### config.mk
export PLATFORM = asap7
export DESIGN_NAME = dut_sweep_controller_flat
export DESIGN_NICKNAME = d
export VERILOG_FILES = /design/src/rtl/dut_sweep_controller_if.sv /design/src/rtl/dut_sweep_controller.sv /design/src/flat_wrapper.sv
export SDC_FILE = /design/constraint.sdc
export NUM_CORES = 1
export LEC_CHECK = 0
export ABC_CLOCK_PERIOD_IN_PS = 236
export BUFFER_PORTS_ARGS = -buffer_cell BUFx4_ASAP7_75t_R
export CORE_MARGIN = 1
export CORE_UTILIZATION = 53
export CORNER = BC
export CTS_BUF_LIST = BUFx2_ASAP7_75t_R
export DETAILED_ROUTE_END_ITERATION = 8
export GPL_TIMING_DRIVEN = 0
export PLACE_DENSITY = 0.95
export SYNTH_ARGS = -nofsm -noshare
export SYNTH_HDL_FRONTEND = slang
export SYNTH_SLANG_ARGS = --single-unit
export TNS_END_PERCENT = 10
### constraint.sdc
# times in ps, capacitances in fF
create_clock -name clk -period 236 [get_ports clk]
set_input_delay 35.4 -clock clk [delete_from_list [all_inputs] [get_ports clk]]
set_output_delay 35.4 -clock clk [all_outputs]
set_load 2 [all_outputs]
### src/rtl/dut_sweep_controller_if.sv
// ----------------------------------------------------------------------------
// dut_sweep_controller_if
//
// Purpose:
//   Bundles the signals around the sweep controller: the host command
//   handshake, the abort request, the drive/observe path to the
//   combinational dut, and the result handshake.
//
// Signal summary:
//   cmd_valid / cmd_ready       command handshake (host -> controller)
//   cmd_vector                  value applied to dut_input on accept
//   cmd_bit_count               number of bits to sample, from bit 0 up
//   abort                       cancel the sweep in progress
//   dut_input                   registered vector driven to the dut
//   dut_signal_select           registered bit index, zero-extended
//   dut_output                  selected dut result bit
//   result_valid / result_ready result handshake (controller -> consumer)
//   result_word                 bit i = dut_output sampled with select=i
//   result_bit_count            number of bits sampled
//   busy                        controller is not idle
//
// Modports:
//   master  the controller side (drives dut and results)
//   slave   the environment side (host, dut, result consumer)
// ----------------------------------------------------------------------------
interface dut_sweep_controller_if #(
  parameter int DATA_WIDTH  = 32,
  parameter int COUNT_WIDTH = 6
);
  logic                   cmd_valid;
  logic                   cmd_ready;
  logic [DATA_WIDTH-1:0]  cmd_vector;
  logic [COUNT_WIDTH-1:0] cmd_bit_count;
  logic                   abort;
  logic [DATA_WIDTH-1:0]  dut_input;
  logic [DATA_WIDTH-1:0]  dut_signal_select;
  logic                   dut_output;
  logic                   result_valid;
  logic                   result_ready;
  logic [DATA_WIDTH-1:0]  result_word;
  logic [COUNT_WIDTH-1:0] result_bit_count;
  logic                   busy;

  modport master (
    input  cmd_valid, cmd_vector, cmd_bit_count, abort, dut_output, result_ready,
    output cmd_ready, dut_input, dut_signal_select, result_valid, result_word,
           result_bit_count, busy
  );

  modport slave (
    output cmd_valid, cmd_vector, cmd_bit_count, abort, dut_output, result_ready,
    input  cmd_ready, dut_input, dut_signal_select, result_valid, result_word,
           result_bit_count, busy
  );
endinterface

### src/rtl/dut_sweep_controller.sv
// ----------------------------------------------------------------------------
// dut_sweep_controller
//
// Purpose:
//   Sequences a combinational dut. On a command it applies the command vector
//   to dut_input, then steps dut_signal_select over bits 0..N-1. For each bit
//   it waits SETTLE_CYCLES cycles, then captures dut_output into the matching
//   bit of the result word. The finished word is offered over a valid/ready
//   handshake. An abort cancels the sweep and discards the result.
//
// Ports:
//   clk       single clock, all logic on the rising edge
//   reset     synchronous, active-high; overrides every other input
//   sweep_if  dut_sweep_controller_if.master (command, dut, result, busy)
//
// Parameters:
//   DATA_WIDTH     width of dut_input, dut_signal_select, result_word
//   COUNT_WIDTH    width of the bit-count fields; must hold DATA_WIDTH
//   SETTLE_CYCLES  wait cycles per bit before sampling, >= 1
// ----------------------------------------------------------------------------
module dut_sweep_controller #(
  parameter int DATA_WIDTH    = 32,
  parameter int COUNT_WIDTH   = 6,
  parameter int SETTLE_CYCLES = 2
) (
  input  logic                   clk,
  input  logic                   reset,
  dut_sweep_controller_if.master sweep_if
);

  // Settle counter only has to hold SETTLE_CYCLES-1.
  localparam int SW = (SETTLE_CYCLES > 1) ? $clog2(SETTLE_CYCLES) : 1;
  localparam logic [SW-1:0]          SETTLE_RELOAD = SW'(SETTLE_CYCLES - 1);
  localparam logic [COUNT_WIDTH-1:0] FULL_COUNT    = COUNT_WIDTH'(DATA_WIDTH);

  typedef enum logic [1:0] {
    IDLE,
    SETTLE,
    SAMPLE,
    DONE
  } state_e;

  state_e                 state_q, state_d;
  logic [DATA_WIDTH-1:0]  dut_input_q, dut_input_d;
  logic [DATA_WIDTH-1:0]  result_word_q, result_word_d;
  logic [COUNT_WIDTH-1:0] select_q, select_d;
  logic [COUNT_WIDTH-1:0] count_q, count_d;
  logic [SW-1:0]          settle_cnt_q, settle_cnt_d;
  logic [COUNT_WIDTH-1:0] eff_count;

  // A zero or oversized request means "sweep the whole word".
  always_comb begin
    eff_count = sweep_if.cmd_bit_count;
    if (sweep_if.cmd_bit_count == '0 || sweep_if.cmd_bit_count > FULL_COUNT) begin
      eff_count = FULL_COUNT;
    end
  end

  // Next-state logic. Abort is checked first in every non-idle state so it
  // beats a simultaneous result handshake and suppresses the pending sample.
  // The result word is cleared on accept, so each sample can simply OR its
  // bit into place; bits at or above N are therefore never set.
  always_comb begin
    state_d       = state_q;
    dut_input_d   = dut_input_q;
    result_word_d = result_word_q;
    select_d      = select_q;
    count_d       = count_q;
    settle_cnt_d  = settle_cnt_q;

    case (state_q)
      IDLE: begin
        if (sweep_if.cmd_valid) begin
          dut_input_d   = sweep_if.cmd_vector;
          count_d       = eff_count;
          select_d      = '0;
          result_word_d = '0;
          settle_cnt_d  = SETTLE_RELOAD;
          state_d       = SETTLE;
        end
      end
      SETTLE: begin
        if (sweep_if.abort) begin
          state_d = IDLE;
        end else if (settle_cnt_q == '0) begin
          state_d = SAMPLE;
        end else begin
          settle_cnt_d = settle_cnt_q - SW'(1);
        end
      end
      SAMPLE: begin
        if (sweep_if.abort) begin
          state_d = IDLE;
        end else begin
          result_word_d = result_word_q | (DATA_WIDTH'(sweep_if.dut_output) << select_q);
          if (select_q == count_q - COUNT_WIDTH'(1)) begin
            state_d = DONE;
          end else begin
            select_d     = select_q + COUNT_WIDTH'(1);
            settle_cnt_d = SETTLE_RELOAD;
            state_d      = SETTLE;
          end
        end
      end
      DONE: begin
        if (sweep_if.abort || sweep_if.result_ready) begin
          state_d = IDLE;
        end
      end
      default: state_d = IDLE;
    endcase
  end

  // State and datapath registers with synchronous reset.
  always_ff @(posedge clk) begin
    if (reset) begin
      state_q       <= IDLE;
      dut_input_q   <= '0;
      result_word_q <= '0;
      select_q      <= '0;
      count_q       <= '0;
      settle_cnt_q  <= '0;
    end else begin
      state_q       <= state_d;
      dut_input_q   <= dut_input_d;
      result_word_q <= result_word_d;
      select_q      <= select_d;
      count_q       <= count_d;
      settle_cnt_q  <= settle_cnt_d;
    end
  end

  // Status outputs decode straight from the registered state.
  assign sweep_if.cmd_ready         = (state_q == IDLE);
  assign sweep_if.busy              = (state_q != IDLE);
  assign sweep_if.result_valid      = (state_q == DONE);
  assign sweep_if.dut_input         = dut_input_q;
  assign sweep_if.dut_signal_select = DATA_WIDTH'(select_q);
  assign sweep_if.result_word       = result_word_q;
  assign sweep_if.result_bit_count  = count_q;

endmodule

### src/flat_wrapper.sv
// flat-port wrapper written by rule: the top's interface ports become plain ports
module dut_sweep_controller_flat 
#(
  parameter int DATA_WIDTH    = 32,
  parameter int COUNT_WIDTH   = 6,
  parameter int SETTLE_CYCLES = 2
)
  (clk, reset, sweep_if_cmd_valid, sweep_if_cmd_vector, sweep_if_cmd_bit_count, sweep_if_abort, sweep_if_dut_output, sweep_if_result_ready, sweep_if_cmd_ready, sweep_if_dut_input, sweep_if_dut_signal_select, sweep_if_result_valid, sweep_if_result_word, sweep_if_result_bit_count, sweep_if_busy);
  dut_sweep_controller_if #(.DATA_WIDTH(DATA_WIDTH), .COUNT_WIDTH(COUNT_WIDTH)) sweep_if_i ();
  input  logic clk;
  input  logic reset;
  input wire logic [$bits(sweep_if_i.cmd_valid)-1:0] sweep_if_cmd_valid;
  input wire logic [$bits(sweep_if_i.cmd_vector)-1:0] sweep_if_cmd_vector;
  input wire logic [$bits(sweep_if_i.cmd_bit_count)-1:0] sweep_if_cmd_bit_count;
  input wire logic [$bits(sweep_if_i.abort)-1:0] sweep_if_abort;
  input wire logic [$bits(sweep_if_i.dut_output)-1:0] sweep_if_dut_output;
  input wire logic [$bits(sweep_if_i.result_ready)-1:0] sweep_if_result_ready;
  output wire logic [$bits(sweep_if_i.cmd_ready)-1:0] sweep_if_cmd_ready;
  output wire logic [$bits(sweep_if_i.dut_input)-1:0] sweep_if_dut_input;
  output wire logic [$bits(sweep_if_i.dut_signal_select)-1:0] sweep_if_dut_signal_select;
  output wire logic [$bits(sweep_if_i.result_valid)-1:0] sweep_if_result_valid;
  output wire logic [$bits(sweep_if_i.result_word)-1:0] sweep_if_result_word;
  output wire logic [$bits(sweep_if_i.result_bit_count)-1:0] sweep_if_result_bit_count;
  output wire logic [$bits(sweep_if_i.busy)-1:0] sweep_if_busy;
  assign sweep_if_i.cmd_valid = sweep_if_cmd_valid;
  assign sweep_if_i.cmd_vector = sweep_if_cmd_vector;
  assign sweep_if_i.cmd_bit_count = sweep_if_cmd_bit_count;
  assign sweep_if_i.abort = sweep_if_abort;
  assign sweep_if_i.dut_output = sweep_if_dut_output;
  assign sweep_if_i.result_ready = sweep_if_result_ready;
  assign sweep_if_cmd_ready = sweep_if_i.cmd_ready;
  assign sweep_if_dut_input = sweep_if_i.dut_input;
  assign sweep_if_dut_signal_select = sweep_if_i.dut_signal_select;
  assign sweep_if_result_valid = sweep_if_i.result_valid;
  assign sweep_if_result_word = sweep_if_i.result_word;
  assign sweep_if_result_bit_count = sweep_if_i.result_bit_count;
  assign sweep_if_busy = sweep_if_i.busy;
  dut_sweep_controller #(.DATA_WIDTH(DATA_WIDTH), .COUNT_WIDTH(COUNT_WIDTH), .SETTLE_CYCLES(SETTLE_CYCLES)) u_core (.clk(clk), .reset(reset), .sweep_if(sweep_if_i));
endmodule
==> summary.txt, run 1 <==
post-synthesis cell area: 53.65 sq um
first-pass GRT wire length: 1936 microns
routed len/inst: 1.808 microns
post-route ant nets: 0
Mapped Cells: 439
row count: 36
M3 wire len: 569 microns
RSZ-0062 raised after global routing: no
Routed Wire Length: 1217 microns
clk slew on worst S/H paths: 27 ps
status: completed
Cell Pwr Density: 14320 nW/um^2
worst skew pair latency: 47 ps
worst vdd ir: 6323 uV
CP max stage delay: 43 ps
hold-fix buffers at CTS: 0
ANT cells: 0
FILL cells: 485
Worst EP arrival: 266 ps
post-DP HPWL: 976.4 microns
htree depth: 3
total die area: 145.5 sq um
M4 Wirelength: 156 microns
worst reg-to-reg path cell count: 8
die extent in y: 12.06 microns
Synth Register Bits: 79
HP Class: primary input to register
core area: 97.10 sq um
share of the synthesized area in the top cell type: 42.93%
Hold WS: 10.85 ps
PortBufs: 122
Layout Skew: 3.436 ps
Psw: 0.2789 mW
Slowest cell on crit path: DFFHQNx1
largest area contributor in the netlist: DFFHQNx1
min Tclk post-route: 226.9 ps
drc violations: 0
Final nets: 641
max-slew violations: 0
TritonCTS Buffers: 9
Gate power share: 23.3%
crit end category: register
Worst Setup Path Type: register to register
Hold Crit Depth: 2
Tightest Pin Transition: 55.50 ps
Synth Warn #: 1
total negative setup slack: 0 ps
Synth cell types: 30
Worst Hold End: u_core.sweep_if.dut_input[8]
reg2reg setup slack: 9 ps
starting density of the core: 55.25%
most common cell in the netlist: INVx1
Reg power frac: 53.3%
Seq/Total Area, Yosys: 42.93%
leakage power: 47.25 nW
CTS tree: built
Pint: 0.7286 mW
GP Congestion: 0.5258
fraction of registers with async set/reset: 0%
synth top area cells: DFFHQNx1, OA211x2, INVx1, BUFx2, OR2x2
Final Hold Fails: 0
Clock Sinks: 79
Top Ports: 149
Die W: 12.06 microns
grt ovf: 0
M2 Routed Length: 421 microns
maximum buffer depth of the clock tree: 2
Setup violations, final: 0
routed via count: 4335
reg2reg end: u_core.sweep_if.result_word[8]
crit-path max FO: 9
DRT iter0 DRCs: 108
critical path startpoint category: register
DR vias/cell: 6.441
crit-path cells: BUFx6f, AND3x1, BUFx6f, AO31x2, AND3x2, AND3x2, AO21x1, AND3x2
fin crit share: 96.16%
Max-Cap Viols: 0
P&R area growth vs syn: 31.12%
synth cell count leaders: INVx1, DFFHQNx1, BUFx2
CTS root buffer: BUFx2
CTS resizes: 0
vias in the first global route: 4116
clock network power share: 23.3%
DR pass1 iterations: 4
Fmax: 4407 MHz
GRT Overall Usage: 10.28%
Slew Limit Headroom: 82.66%
switching part of the total power: 27.68%
largest net degree at the start of global routing: 13
Mean Syn Cell Area: 0.1222 sq um
prevailing post-synth register cell: DFFHQNx1
CP Data Required Time: 275 ps
reg2reg start: u_core.state_q[0]
Worst Hold Launch: sweep_if_cmd_vector[8]
Post-CTS Setup Bufs: 0
layout cell share with drive strength beyond 1: 51.08%
Crit path top cell by count: AND3x2
-- cell usage in the layout (no fill, tap or decap), drive strengths merged --
| cell | n |
|---|---|
| BUF | 183 |
| INV | 89 |
| DFFHQN | 79 |
| AND3 | 51 |
| OA211 | 38 |
| OR2 | 34 |
| AO21 | 26 |
| TIELO | 26 |
| OA21 | 12 |
| NAND2 | 8 |
| NOR2 | 8 |
| OR3 | 7 |
| XOR2 | 5 |
| OR5 | 5 |
| AND4 | 4 |
| XNOR2 | 4 |
| AND2 | 4 |
| AOI21 | 4 |
| OAI21 | 3 |
| OR4 | 2 |
| AOI221 | 2 |
| AO32 | 2 |
| AOI211 | 2 |
| NOR3 | 1 |
| AND5 | 1 |
| AO31 | 1 |
-- stage by stage --
step / cell area (sq um) / power (mW) / utilization (%) / std cells / worst slack, ps
detailed placement: 69.30 / 0.7914 / 71.37 / 658 / 10.42
CTS: 70.35 / 1.010 / 72.45 / 673 / 10.72
global placement: 69.30 / 0.7878 / 71.37 / 658 / 12.62
global route: 70.35 / 1.036 / 72.45 / 673 / 4.496
floorplan: 54.75 / 0.7124 / - / 464 / 22.74
finish: 70.35 / 1.008 / 72.45 / 673 / 9.062
-- area by class of cell --
class	count	area (sq um)	share of cell area, %
inverters	84	3.689	5.244
well taps	72	2.100	2.984
repair buffers	122	12.45	17.70
tie cells	26	1.137	1.617
plain buffers	51	3.907	5.554
clock buffers	10	0.7290	1.036
multi-input cells	224	22.98	32.66
flip-flops and latches	79	23.04	32.75
clock inverters	5	0.3208	0.4560
-- logic make-up after synthesis --
logic type / Yosys count / synth area share, %
xor+xnor: 9 / 2.690
other cells: 1 / 0.08152
flops: 79 / 42.93
simple gates: 125 / 21.55
buf+inv: 135 / 14.16
compound gates: 90 / 18.59
-- worst max-delay path: cells and delay by family (launching register included) --
family / cells / cell delay (ps)
and+or+nand+nor: 4 / 97
DFF: 1 / 43
AOI/OAI and AO/OA: 2 / 42
buffers and inverters: 2 / 34
-- metal layers --
layer  up-vias  global-route usage (%)  part of all wire, %
M7           -                       0                    0
M6           0                       0                    0
M5           0                   4.068                  5.8
M4          91                   4.453                   13
M3         318                   19.86                   47
M2        2225                   22.03                   35
M1        1701                       -                    -
-- power by group through the flow --
stage	Combinational, mW	Clock [mW]	Sequential, mW
global placement	0.231	0	0.557
global route	0.245	0.252	0.539
CTS	0.235	0.238	0.538
detailed placement	0.234	0	0.557
floorplan	0.156	0	0.556
finish	0.235	0.235	0.537
-- flip-flops by register name, summed over array words and instances (netlist names) --
signal and flops:
u_core.sweep_if.result_word 32, u_core.sweep_if.dut_input 32, u_core.sweep_if.result_bit_count 6, u_core.settle_cnt_q 1
u_core.state_q 2, u_core.select_q 6
-- worst max-delay path by stage --
stage	cells past startpoint	start	slack, ps	endpoint
after floorplan	8	u_core.state_q[0]	23	u_core.sweep_if.result_word[1]
final	8	u_core.state_q[0]	9	u_core.sweep_if.result_word[8]
after detailed placement	8	u_core.state_q[0]	10	u_core.sweep_if.result_word[8]
after global routing	8	u_core.state_q[0]	4	u_core.sweep_if.result_word[8]
after CTS	8	u_core.state_q[0]	11	u_core.sweep_if.result_word[4]
after global placement	8	u_core.state_q[0]	13	u_core.sweep_if.result_word[14]
Power figures use the tool's default switching activity.
==> inputs of run 2 (changes only) <==
ABC_CLOCK_PERIOD_IN_PS = 290   (was 236)
CORE_UTILIZATION = 55   (was 53)
clock period = 290 ps   (was 236 ps; I/O delays follow)
==> run 2 against run 1 <==
Compared with the run above: count of clock-buffer cells in the layout unchanged; maximum frequency rose by 0.23%; worst setup slack better by 55 ps; cell count increased by 0.15%; critical path depth unchanged; clock skew increased by 0.70 ps; flip-flop and latch count unchanged; combinational power is 19% lower; die area is 3.0% lower; register-to-register slack improved by 55 ps; routed wire length is 2.1% lower; non-clock buffer count did not move; critical path type unchanged; largest cell class unchanged; largest power group unchanged.
==> summary.txt, run 2 (same netlist as run 1, synthesis figures left out) <==
CP Data Required Time: 330 ps (+54 ps)
Post-CTS Setup Bufs: 0 (unchanged)
die extent in y: 11.88 microns (-1.5%)
post-route ant nets: 0 (unchanged)
Layout Skew: 4.133 ps (+0.6964 ps)
vias in the first global route: 4086 (-0.73%)
FILL cells: 470 (-3.1%)
Final Hold Fails: 0 (unchanged)
RSZ-0062 raised after global routing: no
Tightest Pin Transition: 56.20 ps (+0.7015 ps)
Top Ports: 149 (unchanged)
fin crit share: 78.08% (-18 points)
area of the multi-input gates: 22.98 sq um (unchanged)
worst skew pair latency: 48 ps (about the same)
commonest cells after routing, fill and taps aside: BUFx4, INVx1, DFFHQNx1
htree depth: 3 (unchanged)
Tot Pwr: 0.8344 mW (-17%)
row count: 36 (unchanged)
Clock Sinks: 79 (unchanged)
leakage power: 47.34 nW (+0.21%)
Worst Setup Path Type: register to register
CTS root buffer: BUFx2
GP Congestion: 0.5328 (+1.3%)
routed via count: 4250 (-2.0%)
drc violations: 0 (unchanged)
ANT cells: 0 (unchanged)
hold-fix buffers at CTS: 0 (unchanged)
Cell Pwr Density: 11840 nW/um^2 (-17%)
routed len/inst: 1.767 microns (-2.3%)
Max-Cap Viols: 0 (unchanged)
critical path startpoint category: register
worst vdd ir: 4786 uV (-24%)
min Tclk post-route: 226.4 ps (-0.5142 ps)
total negative setup slack: 0 ps (unchanged)
FF/Latch Area: 23.04 sq um (unchanged)
crit end category: register
TritonCTS Buffers: 9 (unchanged)
layout cell share with drive strength beyond 1: 51.16% (+0.081 points)
starting density of the core: 56.17% (+0.91 points)
DR vias/cell: 6.306 (-2.1%)
Slew Limit Headroom: 82.44% (-0.22 points)
Worst Setup Slack, final: 63.58 ps (+54.51 ps)
Routed Wire Length: 1191 microns (-2.1%)
Finished Core Util: 73.76% (+1.3 points)
clk slew on worst S/H paths: 30 ps (+3 ps)
P&R area growth vs syn: 31.33%
core area: 95.53 sq um (-1.6%)
HP Class: primary input to register
status: completed
Worst EP arrival: 266 ps (about the same)
PortBufs: 122 (unchanged)
Die W: 11.88 microns (-1.5%)
CTS tree: built
max-slew violations: 0 (unchanged)
Setup violations, final: 0 (unchanged)
DRT iter0 DRCs: 105 (-2.8%)
largest net degree at the start of global routing: 14 (+1)
commonest non-fill, non-tap cell in the layout: BUFx4
total die area: 141.0 sq um (-3.0%)
first-pass GRT wire length: 1862 microns (-3.8%)
Fmax: 4417 MHz (+0.23%)
maximum buffer depth of the clock tree: 2 (unchanged)
pre-CTS setup slack: 57.68 ps (+47.27 ps)
post-DP HPWL: 957.1 microns (-2.0%)
GRT Overall Usage: 10.35% (+0.066 points)
CTS resizes: 0 (unchanged)
DR pass1 iterations: 3 (-1)
grt ovf: 0 (unchanged)
crit-path max FO: 9 (unchanged)
Final nets: 641 (unchanged)
Hold WS: 17.86 ps (+7.007 ps)
## run 2: changes by cell type in the layout (fill, tap and decap cells not counted)
cell	before	now
INVx4	0	2
INVx2	4	3
## run 2: area by class of cell
type / instances / area share, %
inverter: 84 / 5.235
clock inverter: 6 / 0.6207
multi-input combinational: 224 / 32.61
tie: 26 / 1.614
tap: 72 / 2.980
sequential: 79 / 32.69
timing repair buffer: 122 / 17.67
clock buffer: 10 / 1.035
buffer: 51 / 5.545
## run 2: power breakdown
group          switching, mW  leakage (nW)  internal, mW  total (mW)
combinational         0.0812          33.7         0.110       0.191
clock                  0.149         0.728        0.0567       0.206
sequential           0.00712          12.9         0.430       0.437
## run 2: stage by stage
| stage | instances | area [sq um] |
|---|---|---|
| after floorplan | 464 | 54.75 |
| after global placement | 658 | 69.30 |
| after detailed placement | 658 | 69.30 |
| after CTS | 674 | 70.47 |
| after global routing | 674 | 70.47 |
| final | 674 | 70.47 |
## run 2: final timing paths
path / endpoint / cells past startpoint / startpoint / slack (ps)
setup / recovery: u_core.sweep_if.result_word[6] / 8 / u_core.state_q[0] / 64
hold reg to reg: u_core.sweep_if.result_word[7] / 1 / u_core.sweep_if.result_word[7] / 37
hold / removal: u_core.sweep_if.dut_input[14] / 2 / sweep_if_cmd_vector[14] / 18
setup reg to reg: u_core.sweep_if.result_word[6] / 8 / u_core.state_q[0] / 64
## run 2: worst max-delay path: stages, from the launching register on
cell and delay (ps):
DFFHQNx1 43, BUFx6f 17, AND3x1 20, BUFx6f 16
AO31x2 26, AND3x2 31, AND3x2 27, AO21x1 15
AND3x2 20
## run 2: metal layers
metal	routed length [microns]	vias to the layer above	part of all wire (%)	global-route usage, %
M6	0	0	0	0
M2	406	2152	34	22.61
M3	544	321	46	20.16
M1	-	1702	-	-
M7	0	-	0	0
M4	181	75	15	4.507
M5	59	0	5.0	3.494
